--- src/rtl/uart_text_buffer.sv ---
// Message store between the UART receiver and the LED scanner, with optional echo path.
// Build with UART_TEXT_ECHO_EN defined to include the echo FIFO and TX handshake FSM.
module uart_text_buffer #(
    parameter int unsigned DEPTH      = 16,
    parameter int unsigned ADDR_W     = 4,
    parameter int unsigned FIFO_DEPTH = 4,
    parameter logic [7:0]  FILL_CHAR  = 8'h20
) (
    input  logic              clk_in,
    input  logic              rst,
    input  logic              rx_valid,
    input  logic [7:0]        rx_byte,
    input  logic              tx_busy,
    output logic              tx_start,
    output logic [7:0]        tx_byte,
    input  logic [ADDR_W-1:0] rd_addr,
    output logic [7:0]        rd_char,
    output logic [ADDR_W-1:0] wr_ptr,
    output logic              clearing,
    output logic              echo_ovf
);

    localparam logic [0:0] S_IDLE  = 1'b0;
    localparam logic [0:0] S_CLEAR = 1'b1;

    logic [0:0]        state_q, state_d;
    logic [ADDR_W-1:0] wr_ptr_q, wr_ptr_d;
    logic [ADDR_W-1:0] clr_cnt_q, clr_cnt_d;
    logic [7:0]        mem_q [DEPTH];
    logic [7:0]        rd_char_q;
    logic              mem_we;
    logic [ADDR_W-1:0] mem_waddr;
    logic [7:0]        mem_wdata;
    logic              push;

    always_comb begin
        state_d   = state_q;
        wr_ptr_d  = wr_ptr_q;
        clr_cnt_d = clr_cnt_q;
        mem_we    = 1'b0;
        mem_waddr = wr_ptr_q;
        mem_wdata = rx_byte;
        push      = 1'b0;
        case (state_q)
            S_CLEAR: begin
                mem_we    = 1'b1;
                mem_waddr = clr_cnt_q;
                mem_wdata = FILL_CHAR;
                clr_cnt_d = clr_cnt_q + 1'b1;
                if (clr_cnt_q == ADDR_W'(DEPTH - 1)) begin
                    state_d  = S_IDLE;
                    wr_ptr_d = '0;
                end
            end
            default: begin
                if (rx_valid) begin
                    push = 1'b1;
                    if (rx_byte == 8'h0D) begin
                        wr_ptr_d = '0;
                    end else if (rx_byte == 8'h1B) begin
                        state_d   = S_CLEAR;
                        clr_cnt_d = '0;
                        wr_ptr_d  = '0;
                    end else if (rx_byte == 8'h08) begin
                        if (wr_ptr_q != '0) begin
                            wr_ptr_d  = wr_ptr_q - 1'b1;
                            mem_we    = 1'b1;
                            mem_waddr = wr_ptr_q - 1'b1;
                            mem_wdata = FILL_CHAR;
                        end
                    end else if (rx_byte >= 8'h20 && rx_byte <= 8'h7E) begin
                        mem_we   = 1'b1;
                        wr_ptr_d = wr_ptr_q + 1'b1;
                    end
                end
            end
        endcase
    end

    always_ff @(posedge clk_in) begin
        if (rst) begin
            state_q   <= S_CLEAR;
            wr_ptr_q  <= '0;
            clr_cnt_q <= '0;
        end else begin
            state_q   <= state_d;
            wr_ptr_q  <= wr_ptr_d;
            clr_cnt_q <= clr_cnt_d;
        end
    end

    // Read-before-write RAM: a same-cycle write is not forwarded to rd_char.
    always_ff @(posedge clk_in) begin
        if (mem_we && !rst) begin
            mem_q[mem_waddr] <= mem_wdata;
        end
    end

    always_ff @(posedge clk_in) begin
        if (rst) begin
            rd_char_q <= FILL_CHAR;
        end else begin
            rd_char_q <= mem_q[rd_addr];
        end
    end

    assign rd_char  = rd_char_q;
    assign wr_ptr   = wr_ptr_q;
    assign clearing = (state_q == S_CLEAR);

`ifdef UART_TEXT_ECHO_EN
    localparam int unsigned FIFO_AW = (FIFO_DEPTH > 1) ? $clog2(FIFO_DEPTH) : 1;

    localparam logic [1:0] T_IDLE      = 2'd0;
    localparam logic [1:0] T_WAIT_BUSY = 2'd1;
    localparam logic [1:0] T_WAIT_DONE = 2'd2;

    logic [7:0]         fifo_q [FIFO_DEPTH];
    logic [FIFO_AW-1:0] fifo_wr_q, fifo_rd_q;
    logic [FIFO_AW:0]   fifo_cnt_q;
    logic [1:0]         tx_state_q, tx_state_d;
    logic [7:0]         tx_byte_q;
    logic               tx_start_q;
    logic               echo_ovf_q;
    logic               fifo_full, fifo_empty, pop, do_push;

    assign fifo_full  = (fifo_cnt_q == (FIFO_AW + 1)'(FIFO_DEPTH));
    assign fifo_empty = (fifo_cnt_q == '0);
    assign pop        = (tx_state_q == T_IDLE) && !fifo_empty && !tx_busy;
    // A pop in the same cycle frees the slot, so a push into a full FIFO still lands.
    assign do_push    = push && (!fifo_full || pop);

    always_comb begin
        tx_state_d = tx_state_q;
        case (tx_state_q)
            T_IDLE:      if (pop) tx_state_d = T_WAIT_BUSY;
            T_WAIT_BUSY: if (tx_busy) tx_state_d = T_WAIT_DONE;
            T_WAIT_DONE: if (!tx_busy) tx_state_d = T_IDLE;
            default:     tx_state_d = T_IDLE;
        endcase
    end

    always_ff @(posedge clk_in) begin
        if (do_push && !rst) begin
            fifo_q[fifo_wr_q] <= rx_byte;
        end
    end

    always_ff @(posedge clk_in) begin
        if (rst) begin
            fifo_wr_q  <= '0;
            fifo_rd_q  <= '0;
            fifo_cnt_q <= '0;
            tx_state_q <= T_IDLE;
            tx_byte_q  <= '0;
            tx_start_q <= 1'b0;
            echo_ovf_q <= 1'b0;
        end else begin
            if (do_push) fifo_wr_q <= fifo_wr_q + 1'b1;
            if (pop) begin
                fifo_rd_q <= fifo_rd_q + 1'b1;
                tx_byte_q <= fifo_q[fifo_rd_q];
            end
            fifo_cnt_q <= fifo_cnt_q + (FIFO_AW + 1)'(do_push) - (FIFO_AW + 1)'(pop);
            tx_state_q <= tx_state_d;
            tx_start_q <= pop;
            if (push && fifo_full && !pop) echo_ovf_q <= 1'b1;
        end
    end

    assign tx_start = tx_start_q;
    assign tx_byte  = tx_byte_q;
    assign echo_ovf = echo_ovf_q;
`else
    logic unused_echo;
    assign unused_echo = tx_busy | push | (FIFO_DEPTH == 0);

    assign tx_start = 1'b0;
    assign tx_byte  = 8'h00;
    assign echo_ovf = 1'b0;
`endif

endmodule

--- config.mk ---
export PLATFORM = ihp-sg13g2
export DESIGN_NAME = uart_text_buffer
export DESIGN_NICKNAME = d
export VERILOG_FILES = /design/src/rtl/uart_text_buffer.sv
export SDC_FILE = /design/constraint.sdc
export NUM_CORES = 1
export LEC_CHECK = 0
export BUFFER_PORTS_ARGS = -buffer_cell sg13g2_buf_2
export CAP_MARGIN = 20
export CELL_PAD_IN_SITES_DETAIL_PLACEMENT = 2
export CELL_PAD_IN_SITES_GLOBAL_PLACEMENT = 2
export CORE_UTILIZATION = 40
export DETAILED_ROUTE_END_ITERATION = 8
export HOLD_SLACK_MARGIN = 0.02
export PLACE_DENSITY_LB_ADDON = 0.1
export SLEW_MARGIN = 20
export SYNTH_ARGS = -nofsm -noshare
export SYNTH_HDL_FRONTEND = slang
export SYNTH_SLANG_ARGS = --single-unit
export TNS_END_PERCENT = 10
--- constraint.sdc ---
create_clock -name clk_in -period 1.75 [get_ports clk_in]
set_input_delay 0.175 -clock clk_in [delete_from_list [all_inputs] [get_ports clk_in]]
set_output_delay 0.175 -clock clk_in [all_outputs]
set_load 0.05 [all_outputs]
## Yosys cells after proc, flatten, opt, wreduce, memory -nomap -nowiden

Memory sizes are Yosys's and may differ from the RTL's. A register that Yosys moved wholly into a read port is not among the register bits.
Index checks and enable logic that the tools add are counted.

| cells by class | value |
|---|---|
| $add $sub $neg | 3 |
| magnitude comparators | 2 |
| equality and inequality tests | 6 |
| muxes and demuxes | 37 |
| reduce and logical (&&, ||, !) cells | 9 |

Operators with widths:

| cell | number |
|---|---|
| 4-bit 2-to-1 mux | 17 |
| 8-bit 2-to-1 mux | 6 |
| 8-bit by 4-bit == test with 1-bit output (second input constant) | 2 |
| 1-bit 2-to-1 mux | 14 |
| 4-bit by 1-bit adder with 4-bit output (second input constant) | 2 |
| 8-bit by 5-bit == test with 1-bit output (second input constant) | 1 |
| 8-bit by 6-bit greater-or-equal comparator with 1-bit output (second input constant) | 1 |
| 8-bit by 7-bit <= comparator with 1-bit output (second input constant) | 1 |
| 3-bit AND reduction | 2 |
| 5-bit nonzero test | 1 |
| 4-bit == test (second input constant) | 1 |
| 2-bit nonzero test | 2 |
| 4-bit nonzero test | 1 |
| 4-bit by 1-bit subtractor with 4-bit output (second input constant) | 1 |
| 1-bit logical AND | 2 |
| 2-bit by 1-bit inequality test with 1-bit output (second input constant) | 1 |
| 2-bit inequality test (second input constant) | 1 |
| 1-bit zero test | 1 |

| word-level totals | value |
|---|---|
| register bits | 9 |
| RAM bits | 128 |
| input port bits | 16 |
| output and inout bits | 23 |
| word-level logic and storage cells | 61 |
| memories | 1 |

Memories:

| name | words | bits a word | rd ports | clocked after memory_dff | write ports | RTL line | text |
|---|---|---|---|---|---|---|---|
| mem_q | 16 | 8 | 1 | 1 | 1 | 29 | `logic [7:0] mem_q [DEPTH];` |

## Logic depth before layout (Yosys ltp)

Gate-level depths: netlist (run 1).

| depth | value |
|---|---|
| depth in word-level cells | 11 |
| gate-level depth with buffers | 9 |
| depth with buffers taken out | 6 |

## Least setup slack after synthesis (run 1)

OpenSTA, ideal clock, no wires.

| timing path | value |
|---|---|
| path kind | register to register |
| from | reg wr_ptr_q[0], in the netlist wr_ptr[0] |
| to | mem mem_q[0][2] |
| setup time | 0.122 ns |
| arrival time | 1.709 ns |
| data required time | 1.628 ns |
| slack | -0.081 ns |
| cell stages (with the launch flop) | 10 |
| path buffers | 3 |
| period minus slack after synthesis | 1.831 ns |
| cells stage by stage | dfrbpq_1 buf_1 nor2_1 mux2_1 mux2_2 a21o_1 buf_1 nor3_1 buf_1 mux2_1 |

| between the ends | value |
|---|---|
| longest elaborated chain between the ends | 10 |
| elaborated cells between the ends (all ways) | 23 |
| those cells by class | add/sub (1); mux (20); reduce/logical (2) |

RTL lines:

| item | RTL line | text |
|---|---|---|
| start, declared | 27 | `logic [ADDR_W-1:0] wr_ptr_q, wr_ptr_d;` |
| start signal, assigned | 87 | `wr_ptr_q <= wr_ptr_d;` |
| 4-bit nonzero test | 65 | `if (wr_ptr_q != '0) begin` |
| 1-bit 2-to-1 mux | 65 |  |
| 1-bit 2-to-1 mux | 64 | `end else if (rx_byte == 8'h08) begin` |
| 1-bit 2-to-1 mux | 60 | `end else if (rx_byte == 8'h1B) begin` |
| 1-bit 2-to-1 mux | 58 | `if (rx_byte == 8'h0D) begin` |
| 1-bit 2-to-1 mux | 56 | `if (rx_valid) begin` |
| 1-bit 2-to-1 mux | 44 | `case (state_q)` |
| 1-bit logical AND | 94 | `if (mem_we && !rst) begin` |
| 1-bit 2-to-1 mux | 94 |  |
| 1-bit 2-to-1 mux (implied by the code) | 95 | `mem_q[mem_waddr] <= mem_wdata;` |
| end, declared | 29 |  |

Parallel ways exist; a longest one is shown, timed or not.

## Worst setup path in the final report (run 1)

| timing path | value |
|---|---|
| from | reg wr_ptr_q[0], in the netlist wr_ptr[0] |
| to | mem mem_q[2][4] |

Same word-level chain as after synthesis.

==> run_results.csv, run 1 <==
group,metric,value,unit
drt,ant_nets,0,
cells_and_area,stdcell_count,795,
setup_path,crit_slowest_cell,"dfrbpq_2",
sta,period_share,94.4,%
yosys,synth.most_common_cell,"dfrbpq_1",
yosys,netlist_instances,535,
yosys,yosys.area.top_type,"dfrbpq_1",
floorplanning,nWellTaps,0,
floorplanning,start_util,40.7,%
cells_and_area,insertedDiodeCount,0,
floorplanning,die_h,215,µm
yosys,synth-seq-cells,145,
sta,drv_fanout,1,
sta,setup_viol,0,
grt,grt.total_usage,7.76,%
drt,wl_per_cell,32.7,µm
yosys,syn-cell-area,13000,µm²
placed_design,dp.final_hpwl,19.0,mm
pwr,leakage,1070,nW
cells_and_area,layout.nets,798,
setup_path,crit_path_cell_trace,"nor4_2 -> nand2b_1 -> a221oi_1 -> buf_2 -> nor4_2 -> buf_2 -> buf_2 -> nand3b_1 -> buf_8 -> mux2_1",
drt,drt_iter0_drc,183,
setup_path,cp_max_fo,8,
drt,drcViolationCount,0,
yosys,ys.warnings.count,1,
cells_and_area,drive_gt1_share,15.7,%
placed_design,io_buffers,27,
cts,cts_inserted_buffers,49,
cts,h-tree-depth,5,
sta,drv_slew,0,
yosys,synth_area_leaders,"dfrbpq_1, mux2_1, mux4_1",
setup_path,crit_family,"buffers and inverters",
sta,fmax,605,MHz
min_path,hp-class,"input pin to flip-flop",
setup_path,cpPeakStageDelay,0.23,ns
pwr,worst_ir_drop_vdd,6.71,mV
setup_path,crit_top_cell,"buf_2",
job,drv_cap,0,
floorplanning,io_pins,39,
floorplanning,die_area,46300,µm²
setup_path,arrival,1.90,ns
floorplanning,fp.dieW,215,µm
pwr,p_per_area,548,nW/µm²
yosys,netlist-cell-type-count,35,
setup_path,end_kind,"flip-flop",
yosys,synthTopCellsByCount,"dfrbpq_1, mux2_1, buf_1",
pwr,finalPower,8.90,mW
cts,cts_root_buf,"buf_8",
drt,post_drt_via_cell_ratio,5.83,
cts,cts_sinks,145,
grt,overflow,0,
drt,vias,4633,
run_status,violations,"fanout limit",
cts,tritoncts,"done",
yosys,ys.flop_type,"dfrbpq_1",
sta,worst_pin_slew,0.423,ns
sta,fin_crit,1.65,ns
sta,fin_skew,0.0125,ns
cts,clk_path_buf_depth,3,
setup_path,cp_num_buf_inv,4,
grt,grt_pass1_wl,40.2,mm
run_status,status,"complete, but fails checks",
cells_and_area,syn_to_final_growth,25.0,%
floorplanning,rows,47,
drt,drtPass1Iterations,4,
grt,grt_max_degree,17,
setup_path,start_kind,"flip-flop",
placed_design,finalWeightedCongestion,0.440,
sta,hold_violations,0,
grt,grt_pass1_vias,5426,
yosys,syn_area_per_cell,24.3,µm²
yosys,ys_seq_area_share,54.7,%
setup_path,worst-setup-path-type,"flip-flop to flip-flop",
drt,wl,26.0,mm
cts,clk_pin_slew,0.03,ns
placed_design,dp.cells,723,
cts,clk_latency,0.38,ns
setup_path,required,2.00,ns
grt,antenna_found_initial,0,
sta,rsz0062_at_grt,"true",
sta,slew_headroom,83.1,%
yosys,synth_top_area_share,54.7,%
floorplanning,core,31900,µm²
==> worst min-delay path, stage by stage <==
cell and delay (ns):
buf_2 0.09, buf_1 0.19, a21oi_1 0.06
==> metrics by stage <==
step	utilization (%)	setup slack, ns	hold WS (ns)	TNS (ns)	area [µm²]
finish	50.9	0.0982	0.177	0	16200
global route	50.9	-0.0508	0.162	-0.723	16200
CTS	50.7	0.00914	0.161	0	16200
detailed placement	45.7	-0.118	0.264	-4.48	14600
global placement	45.7	-0.0681	0.263	-1.26	14600
floorplan	-	0.0448	0.254	0	14100
==> placed cells by master, fill, tap and decap left out, types with 2 or more instances in the layout <==
cell | netlist | routed
or2_1 | 3 | 3
and2_1 | 25 | 25
a21o_1 | 3 | 3
buf_1 | 46 | 47
buf_2 | 2 | 37
a221oi_1 | 6 | 6
mux4_1 | 40 | 40
dfrbpq_2 | 0 | 2
nand4_1 | 8 | 8
o21ai_1 | 12 | 12
nor2b_1 | 9 | 9
tielo | 1 | 10
buf_8 | 2 | 47
nand3b_1 | 3 | 3
buf_4 | 13 | 8
nor2_1 | 13 | 12
tiehi | 1 | 145
nand2_1 | 15 | 15
nor4_1 | 3 | 3
inv_1 | 10 | 25
and3_1 | 2 | 2
dfrbpq_1 | 145 | 143
a21oi_1 | 16 | 16
mux2_1 | 115 | 115
mux2_2 | 3 | 3
nand3_1 | 15 | 15
nand2b_2 | 2 | 2
nor4_2 | 5 | 5
nand2b_1 | 5 | 5
buf_16 | 0 | 16
nor3_1 | 5 | 4
or4_2 | 2 | 2
==> final timing paths <==
kind,start,endpoint,slack (ns),depth (start not counted)
max,wr_ptr[0],mem_q[2][4],0.1,10
min,rst,wr_ptr[1],0.18,3
max reg2reg,wr_ptr[0],mem_q[2][4],0.1,10
min reg2reg,mem_q[2][7],mem_q[2][7],0.27,1
==> flip-flops by register name, indices dropped and copies added, names as in the netlist <==
| name | count |
|---|---|
| clearing | 1 |
| mem_q | 128 |
| wr_ptr | 4 |
| rd_char | 8 |
| clr_cnt_q | 4 |
==> cell type report <==
class	count	area (µm²)
Clock buffer	49	1500
Timing Repair Buffer	106	1120
Multi-Input combinational cell	315	5240
Inverter	10	54.4
Sequential cell	145	7110
Fill cell	1845	15700
Tie cell	155	1120
Clock inverter	15	81.6
==> kinds of logic after synthesis <==
kind of cell | after synthesis | synth area share [%]
other | 2 | 0.112
XOR/XNOR | 1 | 0.112
AND/OR/NAND/NOR | 118 | 8.91
AO/OA/AOI/OAI | 38 | 3.00
buffers and inverters | 73 | 4.94
multiplexers | 158 | 28.3
flip-flops | 145 | 54.7
==> routing by layer <==
layer   track usage [%]  vias to the layer above  part of all wire, %  routed length (µm)
Metal1                -                     2440                    -                   -
Metal2             19.1                     2166                   55               14200
Metal3             12.6                       27                   45               11600
Metal4                0                        0                 0.55                 144
Metal5                0                        -                    0                   0
==> power by group <==
group | switching (mW) | internal, mW | total [mW]
Sequential | 0.0213 | 4.55 | 4.57
Combinational | 0.178 | 0.191 | 0.369
Clock | 1.23 | 2.73 | 3.96
==> repair_timing <==
item	4_1_cts	5_1_grt
hold buffers	0	0
pin swaps	1	4
setup buffers	0	8
resized for setup	0	5
setup endpoints to repair	2	68
(Power assumes the default switching activity.)
==> run 2: changes to the inputs <==
- RECOVER_POWER: not set -> 25
==> run 2 against run 1 <==
Critical endpoint unchanged. Wire length is essentially flat. Clock skew hardly changed. Critical path depth unchanged. Design area down 0.35%. Global-route usage is the same. Clock-buffer cell count is the same. Worst setup slack got worse by 0.0019 ns. Largest cell class unchanged. The flow still finishes with violations (fanout limit). Register-to-register slack barely moved.
==> run_results.csv, run 2 (same netlist as run 1, synthesis figures left out) <==
group,metric,value,unit
run_status,status,"complete, but fails checks",
run_status,violations,"fanout limit",
cells_and_area,largest_reg_flops,128,
drt,ant_nets,0,
setup_path,cp_max_fo,8,
drt,vias,4650,
setup_path,arrival,1.90,ns
setup_path,end_kind,"flip-flop",
sta,fin_hold_ws,0.179,ns
grt,grt_max_degree,17,
sta,worst_pin_slew,0.422,ns
cells_and_area,stdcell_count,795,
setup_path,cpPeakStageDelay,0.23,ns
placed_design,io_buffers,27,
drt,post_drt_via_cell_ratio,5.85,
placed_design,dpl_worst_slack,-0.118,ns
drt,wl_per_cell,32.7,µm
cts,clk_latency,0.38,ns
sta,fmax,605,MHz
cts,h-tree-depth,5,
grt,antenna_found_initial,0,
setup_path,worst-setup-path-type,"flip-flop to flip-flop",
setup_path,crit_path_cell_trace,"nor4_2 -> nand2b_1 -> a221oi_1 -> buf_2 -> nor4_2 -> buf_2 -> buf_2 -> nand3b_1 -> buf_8 -> mux2_1",
cts,tritoncts,"done",
setup_path,crit_family,"buffers and inverters",
pwr,p_per_area,550,nW/µm²
sta,drv_slew,0,
cts,cts_inserted_buffers,49,
cts,cts_root_buf,"buf_8",
floorplanning,core,31900,µm²
placed_design,dp.cells,723,
drt,drt_iter0_drc,161,
sta,setup_viol,0,
placed_design,finalWeightedCongestion,0.440,
floorplanning,fp.dieW,215,µm
setup_path,crit_top_cell,"buf_2",
floorplanning,die_h,215,µm
grt,grt_pass1_vias,5426,
sta,drv_fanout,1,
sta,hold_violations,0,
cts,clk_pin_slew,0.03,ns
pwr,worst_ir_drop_vdd,6.72,mV
floorplanning,nWellTaps,0,
setup_path,crit_slowest_cell,"dfrbpq_2",
cts,clk_path_buf_depth,3,
drt,wl_metal4,168,µm
floorplanning,io_pins,39,
cells_and_area,largest_register,"mem_q",
sta,worst_slack,0.0963,ns
sta,period_share,94.5,%
cts,cts_sinks,145,
min_path,hp-class,"input pin to flip-flop",
grt,grt.total_usage,7.76,%
pwr,leakage,1070,nW
cells_and_area,final_common_cell,"tiehi",
sta,rsz0062_at_grt,"true",
placed_design,dp.final_hpwl,19.0,mm
grt,overflow,0,
job,drv_cap,0,
drt,wl_metal2,14.1,mm
floorplanning,start_util,40.7,%
drt,wl_metal3,11.6,mm
grt,grt_pass1_wl,40.2,mm
cells_and_area,layout.cells.most_common_list,"tiehi, dfrbpq_1, mux2_1",
cells_and_area,syn_to_final_growth,24.5,%
drt,drcViolationCount,0,
drt,drtPass1Iterations,4,
cells_and_area,drive_gt1_share,13.8,%
cells_and_area,nFillCells,1853,
floorplanning,die_area,46300,µm²
cells_and_area,insertedDiodeCount,0,
drt,wl,26.0,mm
floorplanning,rows,47,
sta,slew_headroom,83.2,%
cells_and_area,layout.nets,798,
sta,fin_skew,0.0122,ns
setup_path,required,2.00,ns
sta,fin_crit,1.65,ns
setup_path,start_kind,"flip-flop",
setup_path,cp_num_buf_inv,4,
run 2: cell types whose count changed in the layout (fill, tap and decap cells not counted):
| cell | delta |
|---|---|
| buf_8 | -2 |
| buf_2 | -13 |
| buf_1 | +15 |
run 2: cell type report:
cell class / count / area, µm² / share of cell area, %
Tie cell: 155 / 1120 / 6.95
Clock buffer: 49 / 1500 / 9.29
Clock inverter: 15 / 81.6 / 0.505
Sequential cell: 145 / 7110 / 43.9
Timing Repair Buffer: 106 / 1070 / 6.59
Multi-Input combinational cell: 315 / 5240 / 32.4
Inverter: 10 / 54.4 / 0.336
run 2: final timing paths:
check / from / to / slack [ns] / cells after the start
setup / recovery: wr_ptr[0] / mem_q[2][4] / 0.1 / 10
hold / removal: rst / wr_ptr[1] / 0.18 / 3
setup reg to reg: wr_ptr[0] / mem_q[2][4] / 0.1 / 10
hold reg to reg: mem_q[2][7] / mem_q[2][7] / 0.27 / 1
run 2: metal layers:
metal,track usage (%),part of all wire [%],vias to the layer above
Metal1,-,-,2441
Metal2,19.1,54,2178
Metal3,12.6,45,31
Metal4,0,0.65,0
Metal5,0,0,-
run 2: worst register-to-register path: cells and delay by family, from the launching register on:
family,cells,stage delay (ns)
and+or+nand+nor,4,0.44
muxes,1,0.17
DFF,1,0.23
buffers and inverters,4,0.47
AOI/OAI and AO/OA,1,0.22
run 2: through the flow:
| stage | instance area [µm²] | total power [mW] | TNS [ns] | util (%) |
|---|---|---|---|---|
| floorplan | 14100 | 4.88 | 0 | - |
| global placement | 14600 | 4.96 | -1.26 | 45.7 |
| detailed placement | 14600 | 4.97 | -4.48 | 45.7 |
| CTS | 16200 | 8.94 | 0 | 50.7 |
| global route | 16200 | 9.13 | -0.723 | 50.7 |
| finish | 16200 | 8.90 | 0 | 50.7 |
run 2: what timing repair did:
item,in CTS,in global routing
resized for setup,0,5
setup endpoints to repair,2,68
pin swaps,1,4
hold buffers,0,0
cloned,0,0
setup buffers,0,8
run 2: power by group:
group,internal (mW),switching [mW]
registers,4.55,0.0213
clock network,2.73,1.23
logic,0.187,0.178
